==> src/rtl/intro_sequencer.sv <==
// Frame-paced intro controller: counts VGA frames and steps the platform, ladder and
// shield animations in order, raising done once the game may begin.
module intro_sequencer #(
    parameter int DROP_FRAMES    = 60,
    parameter int INCLINE_FRAMES = 60,
    parameter int LADDER_FRAMES  = 8,
    parameter int LADDER_COUNT   = 10,
    parameter int SHIELD_FRAMES  = 30
) (
    input  logic       clk,
    input  logic       rst,
    input  logic       vsync,
    input  logic       start_game,
    input  logic       abort,
    output logic       game_en,
    output logic       platform_ctl,
    output logic       incline_ctl,
    output logic       ladder_anim,
    output logic [3:0] ladder_cnt,
    output logic       shield_en,
    output logic       done
);

    localparam logic [7:0] DROP_LAST    = 8'(DROP_FRAMES - 1);
    localparam logic [7:0] INCLINE_LAST = 8'(INCLINE_FRAMES - 1);
    localparam logic [7:0] LADDER_LAST  = 8'(LADDER_FRAMES - 1);
    localparam logic [7:0] SHIELD_LAST  = 8'(SHIELD_FRAMES - 1);
    localparam logic [3:0] LADDER_MAX   = 4'(LADDER_COUNT);

    typedef enum logic [2:0] {
        S_IDLE,
        S_DROP,
        S_INCLINE,
        S_LADDERS,
        S_SHIELD,
        S_DONE
    } state_t;

    state_t     state_q;
    logic       vsync_q;
    logic [7:0] frame_cnt_q;
    logic [3:0] ladder_q;

    logic       frame_tick;
    logic [7:0] frame_last;
    logic [7:0] frame_inc;
    logic       phase_end;

    logic       game_en_d;
    logic       platform_ctl_d;
    logic       incline_ctl_d;
    logic       ladder_anim_d;
    logic [3:0] ladder_cnt_d;
    logic       shield_en_d;
    logic       done_d;

    // One pulse per frame, in the cycle after the vsync falling edge.
    assign frame_tick = vsync_q & ~vsync;
    assign frame_inc  = (frame_cnt_q == 8'hFF) ? frame_cnt_q : frame_cnt_q + 8'd1;
    assign phase_end  = frame_tick && (frame_cnt_q == frame_last);

    always_comb begin
        frame_last = 8'd0;
        case (state_q)
            S_DROP:    frame_last = DROP_LAST;
            S_INCLINE: frame_last = INCLINE_LAST;
            S_LADDERS: frame_last = LADDER_LAST;
            S_SHIELD:  frame_last = SHIELD_LAST;
            default:   frame_last = 8'd0;
        endcase
    end

    // Output levels follow the state register; they are registered one edge later.
    always_comb begin
        game_en_d      = 1'b0;
        platform_ctl_d = 1'b0;
        incline_ctl_d  = 1'b0;
        ladder_anim_d  = 1'b0;
        ladder_cnt_d   = 4'd0;
        shield_en_d    = 1'b0;
        done_d         = 1'b0;
        case (state_q)
            S_DROP: begin
                game_en_d      = 1'b1;
                platform_ctl_d = 1'b1;
            end
            S_INCLINE: begin
                game_en_d      = 1'b1;
                platform_ctl_d = 1'b1;
                incline_ctl_d  = 1'b1;
            end
            S_LADDERS: begin
                game_en_d      = 1'b1;
                platform_ctl_d = 1'b1;
                incline_ctl_d  = 1'b1;
                ladder_anim_d  = 1'b1;
                ladder_cnt_d   = ladder_q;
            end
            S_SHIELD: begin
                game_en_d      = 1'b1;
                platform_ctl_d = 1'b1;
                incline_ctl_d  = 1'b1;
                ladder_cnt_d   = LADDER_MAX;
                shield_en_d    = 1'b1;
            end
            S_DONE: begin
                game_en_d      = 1'b1;
                platform_ctl_d = 1'b1;
                incline_ctl_d  = 1'b1;
                ladder_cnt_d   = LADDER_MAX;
                shield_en_d    = 1'b1;
                done_d         = 1'b1;
            end
            default: ;
        endcase
    end

    always_ff @(posedge clk) begin
        if (rst) begin
            vsync_q <= 1'b0;
        end else begin
            vsync_q <= vsync;
        end

        // abort shares the reset path so it wins over ticks and start_game alike.
        if (rst || abort) begin
            state_q      <= S_IDLE;
            frame_cnt_q  <= 8'd0;
            ladder_q     <= 4'd0;
            game_en      <= 1'b0;
            platform_ctl <= 1'b0;
            incline_ctl  <= 1'b0;
            ladder_anim  <= 1'b0;
            ladder_cnt   <= 4'd0;
            shield_en    <= 1'b0;
            done         <= 1'b0;
        end else begin
            game_en      <= game_en_d;
            platform_ctl <= platform_ctl_d;
            incline_ctl  <= incline_ctl_d;
            ladder_anim  <= ladder_anim_d;
            ladder_cnt   <= ladder_cnt_d;
            shield_en    <= shield_en_d;
            done         <= done_d;

            case (state_q)
                S_IDLE: begin
                    if (start_game) begin
                        state_q     <= S_DROP;
                        frame_cnt_q <= 8'd0;
                        ladder_q    <= 4'd0;
                    end
                end
                S_DROP: begin
                    if (phase_end) begin
                        state_q     <= S_INCLINE;
                        frame_cnt_q <= 8'd0;
                    end else if (frame_tick) begin
                        frame_cnt_q <= frame_inc;
                    end
                end
                S_INCLINE: begin
                    if (phase_end) begin
                        state_q     <= S_LADDERS;
                        frame_cnt_q <= 8'd0;
                        ladder_q    <= 4'd0;
                    end else if (frame_tick) begin
                        frame_cnt_q <= frame_inc;
                    end
                end
                S_LADDERS: begin
                    // A full ladder period after the last ladder appears moves on to the shield.
                    if (phase_end) begin
                        frame_cnt_q <= 8'd0;
                        if (ladder_q == LADDER_MAX) begin
                            state_q <= S_SHIELD;
                        end else begin
                            ladder_q <= ladder_q + 4'd1;
                        end
                    end else if (frame_tick) begin
                        frame_cnt_q <= frame_inc;
                    end
                end
                S_SHIELD: begin
                    if (phase_end) begin
                        state_q     <= S_DONE;
                        frame_cnt_q <= 8'd0;
                    end else if (frame_tick) begin
                        frame_cnt_q <= frame_inc;
                    end
                end
                S_DONE: begin
                    if (frame_tick) begin
                        frame_cnt_q <= frame_inc;
                    end
                end
                default: begin
                    state_q     <= S_IDLE;
                    frame_cnt_q <= 8'd0;
                end
            endcase
        end
    end

endmodule

==> config.mk <==
export PLATFORM = ihp-sg13g2
export DESIGN_NAME = intro_sequencer
export DESIGN_NICKNAME = d
export VERILOG_FILES = /design/src/rtl/intro_sequencer.sv
export SDC_FILE = /design/constraint.sdc
export NUM_CORES = 1
export LEC_CHECK = 0
export ABC_CLOCK_PERIOD_IN_PS = 1800
export BUFFER_PORTS_ARGS = -buffer_cell sg13g2_buf_2
export CAP_MARGIN = 15
export CORE_MARGIN = 22
export CORE_UTILIZATION = 53
export CTS_BUF_LIST = sg13g2_buf_16
export CTS_CLUSTER_SIZE = 6
export DETAILED_ROUTE_END_ITERATION = 10
export HOLD_SLACK_MARGIN = 0.05
export PLACE_DENSITY = 0.74
export SKIP_LAST_GASP = 1
export SYNTH_ARGS = -nofsm -noshare
export SYNTH_HDL_FRONTEND = slang
export SYNTH_SLANG_ARGS = --single-unit
==> constraint.sdc <==
create_clock -name clk -period 1.8 [get_ports clk]
set_clock_uncertainty 0.2 [all_clocks]
set_input_delay 0.09 -clock clk [delete_from_list [all_inputs] [get_ports clk]]
set_output_delay 0.09 -clock clk [all_outputs]
set_load 0.02 [all_outputs]
==> qor.tcl, run 1 <==
set qor(die_h_um) 114
set qor(clkLatencyLatePin_ns) 0.13
set qor(dr.pass1.iters) 4
set qor(cap_viol_max_count) 0
set qor(die_w_um) 114
set qor(setup-tns-final_ns) 0
set qor(rsz0062_at_grt) {true}
set qor(post_synth_instance_area_um2) 2590
set qor(period_share_pct) 96.9
set qor(gpl.final_weighted_congestion) 0.493
set qor(drt.antenna.violating_nets) 0
set qor(max_freq_ghz) 0.573
set qor(grt_pass1_wl_mm) 7.39
set qor(timing_worst_setup_path_type) {primary input to flop}
set qor(post_synth_main_area_contributors) {sg13g2_dfrbpq_1 47%, sg13g2_a21oi_1 6.0%, sg13g2_nand2_1 4.8%, sg13g2_o21ai_1 4.6%, sg13g2_buf_16 3.5%}
set qor(report.final.hold_viol_count) 0
set qor(power_density_nw_per_um2) 426
set qor(fanout_violations) 0
set qor(cts-buffers-inserted) 5
set qor(layout-drive-gt1-share_pct) 13.9
set qor(power.leakage_nw) 110
set qor(vias) 1323
set qor(path_max_fanout) 4
set qor(wl_metal2_mm) 2.46
set qor(clk_pin_slew_ns) 0.02
set qor(timing.reg2reg.setup_slack_ns) 0.06
set qor(floorplan.core_area_um2) 4740
set qor(vias_per_cell) 5.75
set qor(fill_cells) 238
set qor(global_route.overflow_total) 0
set qor(critical_path_required_ns) 1.61
set qor(synthDistinctLibCells) 29
set qor(port_buffers) 14
set qor(setup.worst_path.end_class) {flop}
set qor(yosys-top-cells-count) {25 x sg13g2_dfrbpq_1, 17 x sg13g2_a21oi_1, 17 x sg13g2_nand2_1}
set qor(totalWireLength_mm) 4.66
set qor(grt_antenna_before_repair) 0
set qor(taps_inserted) 0
set qor(critPathArrivalTime_ns) 1.55
set qor(via_count_of_the_first_global_routing_pass) 1305
set qor(wl_metal3_mm) 1.96
set qor(hold_path_class) {primary input to flop}
set qor(initial_core_util_pct) 54.6
set qor(drt_first_iter_violations) 123
set qor(remaining_drc_errors) 0
set qor(maxSlewHeadroom_pct) 89.5
set qor(grt_start_max_net_pins) 9
set qor(setup_viol_count_final) 0
set qor(place.detailed.hpwl_mm) 3.41
set qor(post_dp_cell_area_um2) 2860
set qor(area_share_of_the_largest_cell_type_after_synthesis_pct) 47.4
set qor(full_die_area_um2) 13000
set qor(max_slew.worst_pin.slew_ns) 0.264
set qor(std_cell_rows) 18
set qor(cts_tree) {done}
set qor(finalMaxSlewViolations) 0
set qor(yosys_most_used_dff) {sg13g2_dfrbpq_1}
set qor(antenna-diode-count) 0
set qor(outcome) {complete, no violations}
set qor(detailroute.wirelength.metal4_um) 234
set qor(tritoncts_num_sinks) 25
set qor(synth-warning-count) 1
set qor(synth_most_common_cell) {sg13g2_dfrbpq_1}
set qor(synthesis.instances) 165
set qor(io_pins) 15
set qor(syn_area_per_cell_um2) 15.7
set qor(total_track_usage_pct) 5.20
set qor(final_design_area_no_fill_um2) 3230
set qor(clk_root_buffer_cell) {sg13g2_buf_16}
set qor(crit_start_category) {primary input}
set qor(wire_per_inst_um) 20.3
set qor(ctsLongestPathBuffers) 2
set qor(clock_tree.htree_level_count) 2
set qor(netlist.top_cell.by_area) {sg13g2_dfrbpq_1}
set qor(synth-seq-area-share_pct) 47.4
set qor(total_of_flip_flops_plus_latches_after_synthesis) 25
set qor(peakVddDrop_mv) 6.17
set qor(net_count_reported_at_finish) 234
set qor(layout_min_cycle_time_ns) 1.74
set qor(area_growth_from_synthesis_to_layout_pct) 25.0
-- area by class of cell --
class                           count  area (um2)  area share [%]
Sequential cell                    25        1230            38.1
Multi-Input combinational cell    121        1160            35.9
Timing Repair Buffer               41         361            11.2
Clock buffer                        5         227            7.02
Tie cell                           25         181            5.61
Inverter                           10        54.4            1.68
Clock inverter                      3        16.3           0.505
-- power by group --
part           switching (mW)  internal, mW
Clock                   0.162         0.409
Combinational          0.0262        0.0196
Sequential            0.00165         0.757
-- logic make-up after synthesis --
kind of cell	synth area share, %
xor+xnor	1.68
flops	47.4
simple gates	26.4
other cells	0.281
buf+inv	7.58
compound gates	15.3
mux	1.40
-- state kept, by name, indices dropped and copies added (netlist names) --
name,flops
ladder_anim,1
platform_ctl,1
ladder_q,4
ladder_cnt,4
state_q,3
frame_cnt_q,8
vsync_q,1
incline_ctl,1
done,1
shield_en,1
-- per-stage QoR --
step / worst slack [ns] / instances / hold WS (ns) / utilization [%] / total power, mW
6_report: 0.0562 / 230 / 0.0978 / 68.2 / 1.38
5_1_grt: -0.0187 / 230 / 0.146 / 68.2 / 1.41
4_1_cts: 0.0210 / 223 / 0.106 / 66.8 / 1.39
3_5_place_dp: -0.0209 / 211 / 0.0114 / 60.4 / 0.800
3_3_place_gp: 0.0910 / 211 / 0.00986 / 60.4 / 0.798
2_1_floorplan: 0.0795 / 189 / -0.0572 / - / 0.792
-- path summary, 6_finish.rpt --
kind                            endpoint                startpoint  depth (start not counted)
max reg2reg     ladder_q[2]$_SDFFE_PP0P_   state_q[1]$_SDFFE_PP0P_                         10
min reg2reg     ladder_q[3]$_SDFFE_PP0P_  ladder_q[3]$_SDFFE_PP0P_                          2
max             ladder_q[2]$_SDFFE_PP0P_                     vsync                         11
min          frame_cnt_q[4]$_SDFFE_PP0P_                start_game                          4
-- routing by layer --
metal   vias up  part of all wire, %  track usage [%]
Metal5        -                    0                0
Metal4        0                  5.0            0.231
Metal3       47                   42             7.50
Metal2      581                   53             14.0
Metal1      695                    -                -
-- critical path, stage by stage --
cell                  delay [ns]
sg13g2_dlygate4sd3_1        0.36
sg13g2_buf_2                0.08
sg13g2_nor2b_1              0.09
sg13g2_and4_1               0.18
sg13g2_nand4_1              0.18
sg13g2_buf_1                0.12
sg13g2_a21oi_2              0.06
sg13g2_o21ai_1              0.12
sg13g2_buf_2                0.12
sg13g2_o21ai_1              0.08
sg13g2_a21oi_1              0.07
-- placed cells by master (no fill, tap or decap), types with 7 or more instances in the layout --
cell	count
sg13g2_nand2_1	17
sg13g2_tiehi	25
sg13g2_a21oi_1	17
sg13g2_buf_2	20
sg13g2_nor2b_1	7
sg13g2_o21ai_1	13
sg13g2_buf_1	18
sg13g2_and2_1	9
sg13g2_dfrbpq_1	22
sg13g2_inv_1	13
sg13g2_nor2_1	12
-- timing repair --
item                                    in CTS  in global routing
pin swaps                                    1                  7
resized for setup                            1                  9
hold buffers                                 3                  0
endpoints found under the hold margin        2                  0
setup buffers                                1                  7
endpoints found under the setup margin       6                 13
Power figures use the tool's default switching activity.
==> inputs of run 2 (changes only) <==
ABC_CLOCK_PERIOD_IN_PS = 2100   (was 1800)
CORE_UTILIZATION = 55   (was 53)
clock period = 2.1 ns   (was 1.8 ns; I/O delays follow)
==> qor.tcl, run 2 (synthesized netlist as in run 1, its figures left out) <==
set qor(rsz0062_at_grt) {false}
set qor(path_max_fanout) 6
set qor(critPathArrivalTime_ns) 1.67
set qor(final_cells) 214
set qor(drt_first_iter_violations) 79
set qor(maxSlewHeadroom_pct) 88.8
set qor(cts-buffers-inserted) 5
set qor(postCtsSetupBuffers) 0
set qor(finalCoreUtilization_pct) 70.7
set qor(layout-drive-gt1-share_pct) 10.7
set qor(biggestRegsByFlops) {frame_cnt_q x8, ladder_cnt x4, ladder_q x4}
set qor(finalMaxSlewViolations) 0
set qor(area_growth_from_synthesis_to_layout_pct) 19.8
set qor(layout_min_cycle_time_ns) 1.86
set qor(io_pins) 15
set qor(number_of_placed_cells_counting_well_taps) 203
set qor(gr-max-usage-layer) {Metal2}
set qor(clock_tree.htree_level_count) 2
set qor(critical_path_required_ns) 1.91
set qor(critPathBufInv) 3
set qor(gpl.final_weighted_congestion) 0.480
set qor(setup-tns-final_ns) 0
set qor(max_freq_ghz) 0.538
set qor(ctsLongestPathBuffers) 2
set qor(grt_util_metal2_pct) 13.5
set qor(crit_start_category) {primary input}
set qor(floorplan.core_area_um2) 4380
set qor(crit_path_top_delay_cell) {sg13g2_dlygate4sd3_1}
set qor(ff_latch_area_um2) 1220
set qor(full_die_area_um2) 12700
set qor(fanout_violations) 0
set qor(final_critical_path_setup_slack_ns) 0.241
set qor(dpl_worst_slack_ns) 0.303
set qor(mostFrequentLayoutCells) {25 x sg13g2_dfrbpq_1, 25 x sg13g2_tiehi, 17 x sg13g2_nand2_1, 17 x sg13g2_a21oi_1, 15 x sg13g2_buf_2}
set qor(largest-register) {frame_cnt_q}
set qor(period_share_pct) 88.5
set qor(taps_inserted) 0
set qor(net_count_reported_at_finish) 218
set qor(max_slew.worst_pin.slew_ns) 0.282
set qor(peakVddDrop_mv) 3.07
set qor(total_switching_power_mw) 0.165
set qor(cts_tree) {done}
set qor(std_cell_rows) 17
set qor(power_density_nw_per_um2) 380
set qor(grt_antenna_before_repair) 0
set qor(die_w_um) 113
set qor(totalWireLength_mm) 4.31
set qor(cap_viol_max_count) 0
set qor(clkLatencyLatePin_ns) 0.14
set qor(remaining_drc_errors) 0
set qor(grt.metal3_usage_pct) 7.67
set qor(clk_pin_slew_ns) 0.02
set qor(comb_power_share_pct) 2.9
set qor(global_route.overflow_total) 0
set qor(setup_viol_count_final) 0
set qor(tritoncts_num_sinks) 25
set qor(switching_share_pct) 14.0
set qor(metal4_usage_pct) 0
set qor(power.leakage_nw) 98.8
set qor(report.final.hold_viol_count) 0
set qor(dr.pass1.iters) 4
set qor(setup.worst_path.end_class) {flop}
set qor(initial_core_util_pct) 59.0
set qor(outcome) {complete, no violations}
set qor(number_of_flip_flops_under_the_largest_register_name) 8
set qor(worst_path_largest_cell_delay_ns) 0.37
set qor(grt_start_max_net_pins) 9
set qor(multi_input_area_um2) 1160
set qor(total_track_usage_pct) 5.10
set qor(cp_cell_sequence) {dlygate4sd3_1, buf_2, nor2b_1, and4_1, nand4_1, buf_1, a21oi_2, o21ai_1, or4_1, a21oi_1}
set qor(place.detailed.hpwl_mm) 3.26
set qor(vias) 1221
set qor(drt.antenna.violating_nets) 0
set qor(power.share.sequential_pct) 55.1
set qor(via_count_of_the_first_global_routing_pass) 1224
set qor(port_buffers) 14
set qor(cellInternalPower_mw) 1.01
set qor(clk_root_buffer_cell) {sg13g2_buf_16}
set qor(die_h_um) 113
set qor(wire_per_inst_um) 20.1
set qor(fill_cells) 195
set qor(vias_per_cell) 5.71
set qor(power.total_mw) 1.18
set qor(grt_pass1_wl_mm) 7.19
set qor(cp_top_family) {simple AND/OR/NAND/NOR gates}
set qor(timing_worst_setup_path_type) {primary input to flop}
set qor(pwr-share-clk_pct) 42.0
set qor(post_cts_resized) 0
set qor(hold_path_class) {primary input to flop}
set qor(antenna-diode-count) 0
run 2: changes by cell type in the layout (fill, tap and decap cells not counted), sizes merged:
cell | before | now
buf | 43 | 27
run 2: timing repair:
item / in CTS / in global routing
hold buffers: 3 / 0
setup endpoints to repair: 0 / 0
hold endpoints to repair: 2 / 0
run 2: cell type report:
type	instances	share of cell area, %
Clock inverter	3	0.527
Tie cell	25	5.86
Clock buffer	5	7.32
Inverter	10	1.76
Sequential cell	25	39.5
Timing Repair Buffer	25	7.62
Multi-Input combinational cell	121	37.4
run 2: worst reg2reg max path: stages, from the launching register on:
cell and delay (ns):
sg13g2_dfrbpq_1 0.22, sg13g2_buf_1 0.14, sg13g2_nor4_1 0.18, sg13g2_a221oi_1 0.07
sg13g2_o21ai_1 0.10, sg13g2_nand4_1 0.12, sg13g2_buf_1 0.14, sg13g2_a21oi_2 0.07
sg13g2_o21ai_1 0.16, sg13g2_or4_1 0.22, sg13g2_a21oi_1 0.07
run 2: final timing paths:
check                                            startpoint  slack [ns]                           to  cells after the start
worst min-delay path                                  abort        0.09       incline_ctl$_SDFF_PP0_                      3
worst min register to register  frame_cnt_q[4]$_SDFFE_PP0P_        0.13  frame_cnt_q[4]$_SDFFE_PP0P_                      2
worst max register to register      state_q[1]$_SDFFE_PP0P_        0.27     ladder_q[3]$_SDFFE_PP0P_                     10
worst max-delay path                                  vsync        0.24     ladder_q[3]$_SDFFE_PP0P_                     10
run 2: power groups by stage:
stage / Combinational, mW / Clock (mW) / Sequential (mW)
after detailed placement: 0.0297 / 0 / 0.654
final: 0.0344 / 0.494 / 0.649
after CTS: 0.0332 / 0.499 / 0.649
after global placement: 0.0287 / 0 / 0.654
after global routing: 0.0382 / 0.517 / 0.649
after floorplan: 0.0253 / 0 / 0.654
run 2: metrics by stage:
stage | hold slack, ns | cell area [um2]
detailed placement | 0.0319 | 2810
global route | 0.143 | 3100
finish | 0.0922 | 3100
CTS | 0.103 | 3100
global placement | 0.0249 | 2810
floorplan | -0.0422 | 2760
run 2: per-layer routing:
layer | vias up | wire length, um
Metal3 | 26 | 1850
Metal5 | - | 0
Metal4 | 0 | 105
Metal2 | 535 | 2350
Metal1 | 660 | -
==> inputs of run 3 (changes only) <==
CELL_PAD_IN_SITES_DETAIL_PLACEMENT = 1   (was not set)
CELL_PAD_IN_SITES_GLOBAL_PLACEMENT = 2   (was not set)
CORE_UTILIZATION = 42   (was 55)
PLACE_DENSITY = 0.84   (was 0.74)
==> qor.tcl, run 3 (synthesized netlist as in run 1, its figures left out) <==
set qor(maxSlewHeadroom_pct) 88.7
set qor(fill_cells) 421
set qor(vias_per_cell) 5.62
set qor(number_of_flip_flops_under_the_largest_register_name) 8
set qor(layout_min_cycle_time_ns) 1.92
set qor(reg2reg_from) {state_q[0]$_SDFFE_PP0P_}
set qor(setup.worst_path.end_class) {flop}
set qor(hold_path_class) {flop to flop}
set qor(max_freq_ghz) 0.520
set qor(floorplan.core_area_um2) 5910
set qor(ff2ff_path_depth) 10
set qor(place.detailed.hpwl_mm) 3.51
set qor(post_dp_cell_area_um2) 2820
set qor(largest-register) {frame_cnt_q}
set qor(cp_top_family) {compound AO/OA/AOI/OAI gates}
set qor(cap_viol_max_count) 0
set qor(setup_viol_count_final) 0
set qor(die_w_um) 122
set qor(outcome) {complete, no violations}
set qor(critical_path_required_ns) 1.91
set qor(critPathBufInv) 2
set qor(cts_tree) {done}
set qor(post_cts_resized) 0
set qor(peakVddDrop_mv) 1.34
set qor(clock_tree.htree_level_count) 2
set qor(rr_endpoint) {ladder_q[3]$_SDFFE_PP0P_}
set qor(timing_worst_setup_path_type) {flop to flop}
set qor(mostFrequentLayoutCells) {25 x sg13g2_dfrbpq_1, 25 x sg13g2_tiehi, 17 x sg13g2_nand2_1, 17 x sg13g2_a21oi_1, 14 x sg13g2_buf_2}
set qor(grt_pass1_wl_mm) 7.55
set qor(cp_cell_sequence) {buf_1, and2_1, a221oi_1, o21ai_1, nand4_1, buf_1, a21oi_2, o21ai_1, or4_1, a21oi_1}
set qor(crit_path_top_delay_cell) {sg13g2_dfrbpq_1}
set qor(power.leakage_nw) 168
set qor(report.final.hold_viol_count) 0
set qor(gpl.final_weighted_congestion) 0.527
set qor(totalWireLength_mm) 4.55
set qor(die_h_um) 122
set qor(area_growth_from_synthesis_to_layout_pct) 20.8
set qor(total_track_usage_pct) 4.27
set qor(drt_first_iter_violations) 44
set qor(total_switching_power_mw) 0.164
set qor(switching_share_pct) 13.9
set qor(comb_power_share_pct) 3.0
set qor(grt_start_max_net_pins) 9
set qor(biggestRegsByFlops) {frame_cnt_q x8, ladder_cnt x4, ladder_q x4}
set qor(taps_inserted) 0
set qor(critPathArrivalTime_ns) 1.73
set qor(crit_start_category) {flop}
set qor(worst_path_largest_cell_delay_ns) 0.23
set qor(tritoncts_num_sinks) 25
set qor(worstSetupStartpoint) {state_q[0]$_SDFFE_PP0P_}
set qor(dpl_worst_slack_ns) 0.164
set qor(initial_core_util_pct) 43.7
set qor(multi_input_area_um2) 1160
set qor(antenna-diode-count) 0
set qor(clkLatencyLatePin_ns) 0.13
set qor(ctsLongestPathBuffers) 2
set qor(path_max_fanout) 6
set qor(grt_antenna_before_repair) 0
set qor(wire_per_inst_um) 20.9
set qor(global_route.overflow_total) 0
set qor(timing.reg2reg.setup_slack_ns) 0.18
set qor(via_count_of_the_first_global_routing_pass) 1298
set qor(final_critical_path_setup_slack_ns) 0.178
set qor(cellInternalPower_mw) 1.01
set qor(final_design_area_no_fill_um2) 3120
set qor(power_density_nw_per_um2) 377
set qor(clk_pin_slew_ns) 0.02
set qor(pwr-share-clk_pct) 41.8
set qor(rsz0062_at_grt) {false}
set qor(vias) 1226
set qor(power.share.sequential_pct) 55.1
set qor(port_buffers) 14
set qor(period_share_pct) 91.5
set qor(finalMaxSlewViolations) 0
set qor(final_layout_worst_hold_slack_ns) 0.126
set qor(fanout_violations) 0
set qor(drt.antenna.violating_nets) 0
set qor(layout-drive-gt1-share_pct) 10.1
set qor(clk_root_buffer_cell) {sg13g2_buf_16}
set qor(ff_latch_area_um2) 1220
set qor(crit_cells) 10
set qor(worst_setup_path_endpoint) {ladder_q[3]$_SDFFE_PP0P_}
set qor(io_pins) 15
set qor(remaining_drc_errors) 0
set qor(power.total_mw) 1.18
set qor(std_cell_rows) 20
set qor(full_die_area_um2) 15000
set qor(dr.pass1.iters) 4
set qor(max_slew.worst_pin.slew_ns) 0.283
set qor(cts-buffers-inserted) 5
set qor(setup-tns-final_ns) 0
set qor(net_count_reported_at_finish) 222
## run 3: cell count changes in the layout (fill, tap and decap cells not counted), sizes merged
| cell | before | now |
|---|---|---|
| buf | 27 | 31 |
## run 3: metrics by stage
stage / util (%) / std cells
after floorplan: - / 189
after global placement: 47.6 / 205
after detailed placement: 47.6 / 205
after CTS: 52.6 / 216
after global routing: 52.8 / 218
final: 52.8 / 218
## run 3: timing repair
item | in CTS | in global routing
endpoints found under the setup margin | 0 | 6
hold buffers | 3 | 0
setup buffers | 0 | 2
endpoints found under the hold margin | 2 | 0
## run 3: area by class of cell
cell class / instances / share of cell area [%]
Clock buffer: 5 / 7.26
Clock inverter: 3 / 0.523
Inverter: 10 / 1.74
Multi-Input combinational cell: 121 / 37.0
Sequential cell: 25 / 39.2
Tie cell: 25 / 5.81
Timing Repair Buffer: 29 / 8.42
## run 3: worst register-to-register path, stage delays in order, from the launching register on
cell and delay, ns:
sg13g2_dfrbpq_1 0.23, sg13g2_buf_1 0.16, sg13g2_and2_1 0.14, sg13g2_a221oi_1 0.09, sg13g2_o21ai_1 0.17, sg13g2_nand4_1 0.15
sg13g2_buf_1 0.13, sg13g2_a21oi_2 0.07, sg13g2_o21ai_1 0.16, sg13g2_or4_1 0.22, sg13g2_a21oi_1 0.07
## run 3: worst min path at each step
| stage | start | to | slack (ns) | depth (start not counted) |
|---|---|---|---|---|
| 6_report | frame_cnt_q[4]$_SDFFE_PP0P_ | frame_cnt_q[4]$_SDFFE_PP0P_ | 0.13 | 2 |
| 4_1_cts | frame_cnt_q[1]$_SDFFE_PP0P_ | frame_cnt_q[1]$_SDFFE_PP0P_ | 0.13 | 2 |
| 3_5_place_dp | rst | vsync_q$_SDFF_PP0_ | 0.03 | 2 |
| 5_1_grt | frame_cnt_q[1]$_SDFFE_PP0P_ | frame_cnt_q[1]$_SDFFE_PP0P_ | 0.16 | 2 |
| 2_1_floorplan | rst | vsync_q$_SDFF_PP0_ | -0.04 | 1 |
| 3_3_place_gp | rst | vsync_q$_SDFF_PP0_ | 0.03 | 2 |
## run 3: power groups by stage
stage          clock, mW  sequential, mW  combinational (mW)
2_1_floorplan          0           0.654              0.0253
3_3_place_gp           0           0.654              0.0299
3_5_place_dp           0           0.654              0.0306
4_1_cts            0.503           0.649              0.0341
5_1_grt            0.520           0.649              0.0397
6_report           0.493           0.649              0.0354
## run 3: layer usage
layer   wire, um  track usage [%]  part of all wire [%]
Metal2      2380             10.6                    52
Metal3      2110             6.92                    46
Metal4        67                0                   1.5
Metal5         0                0                     0
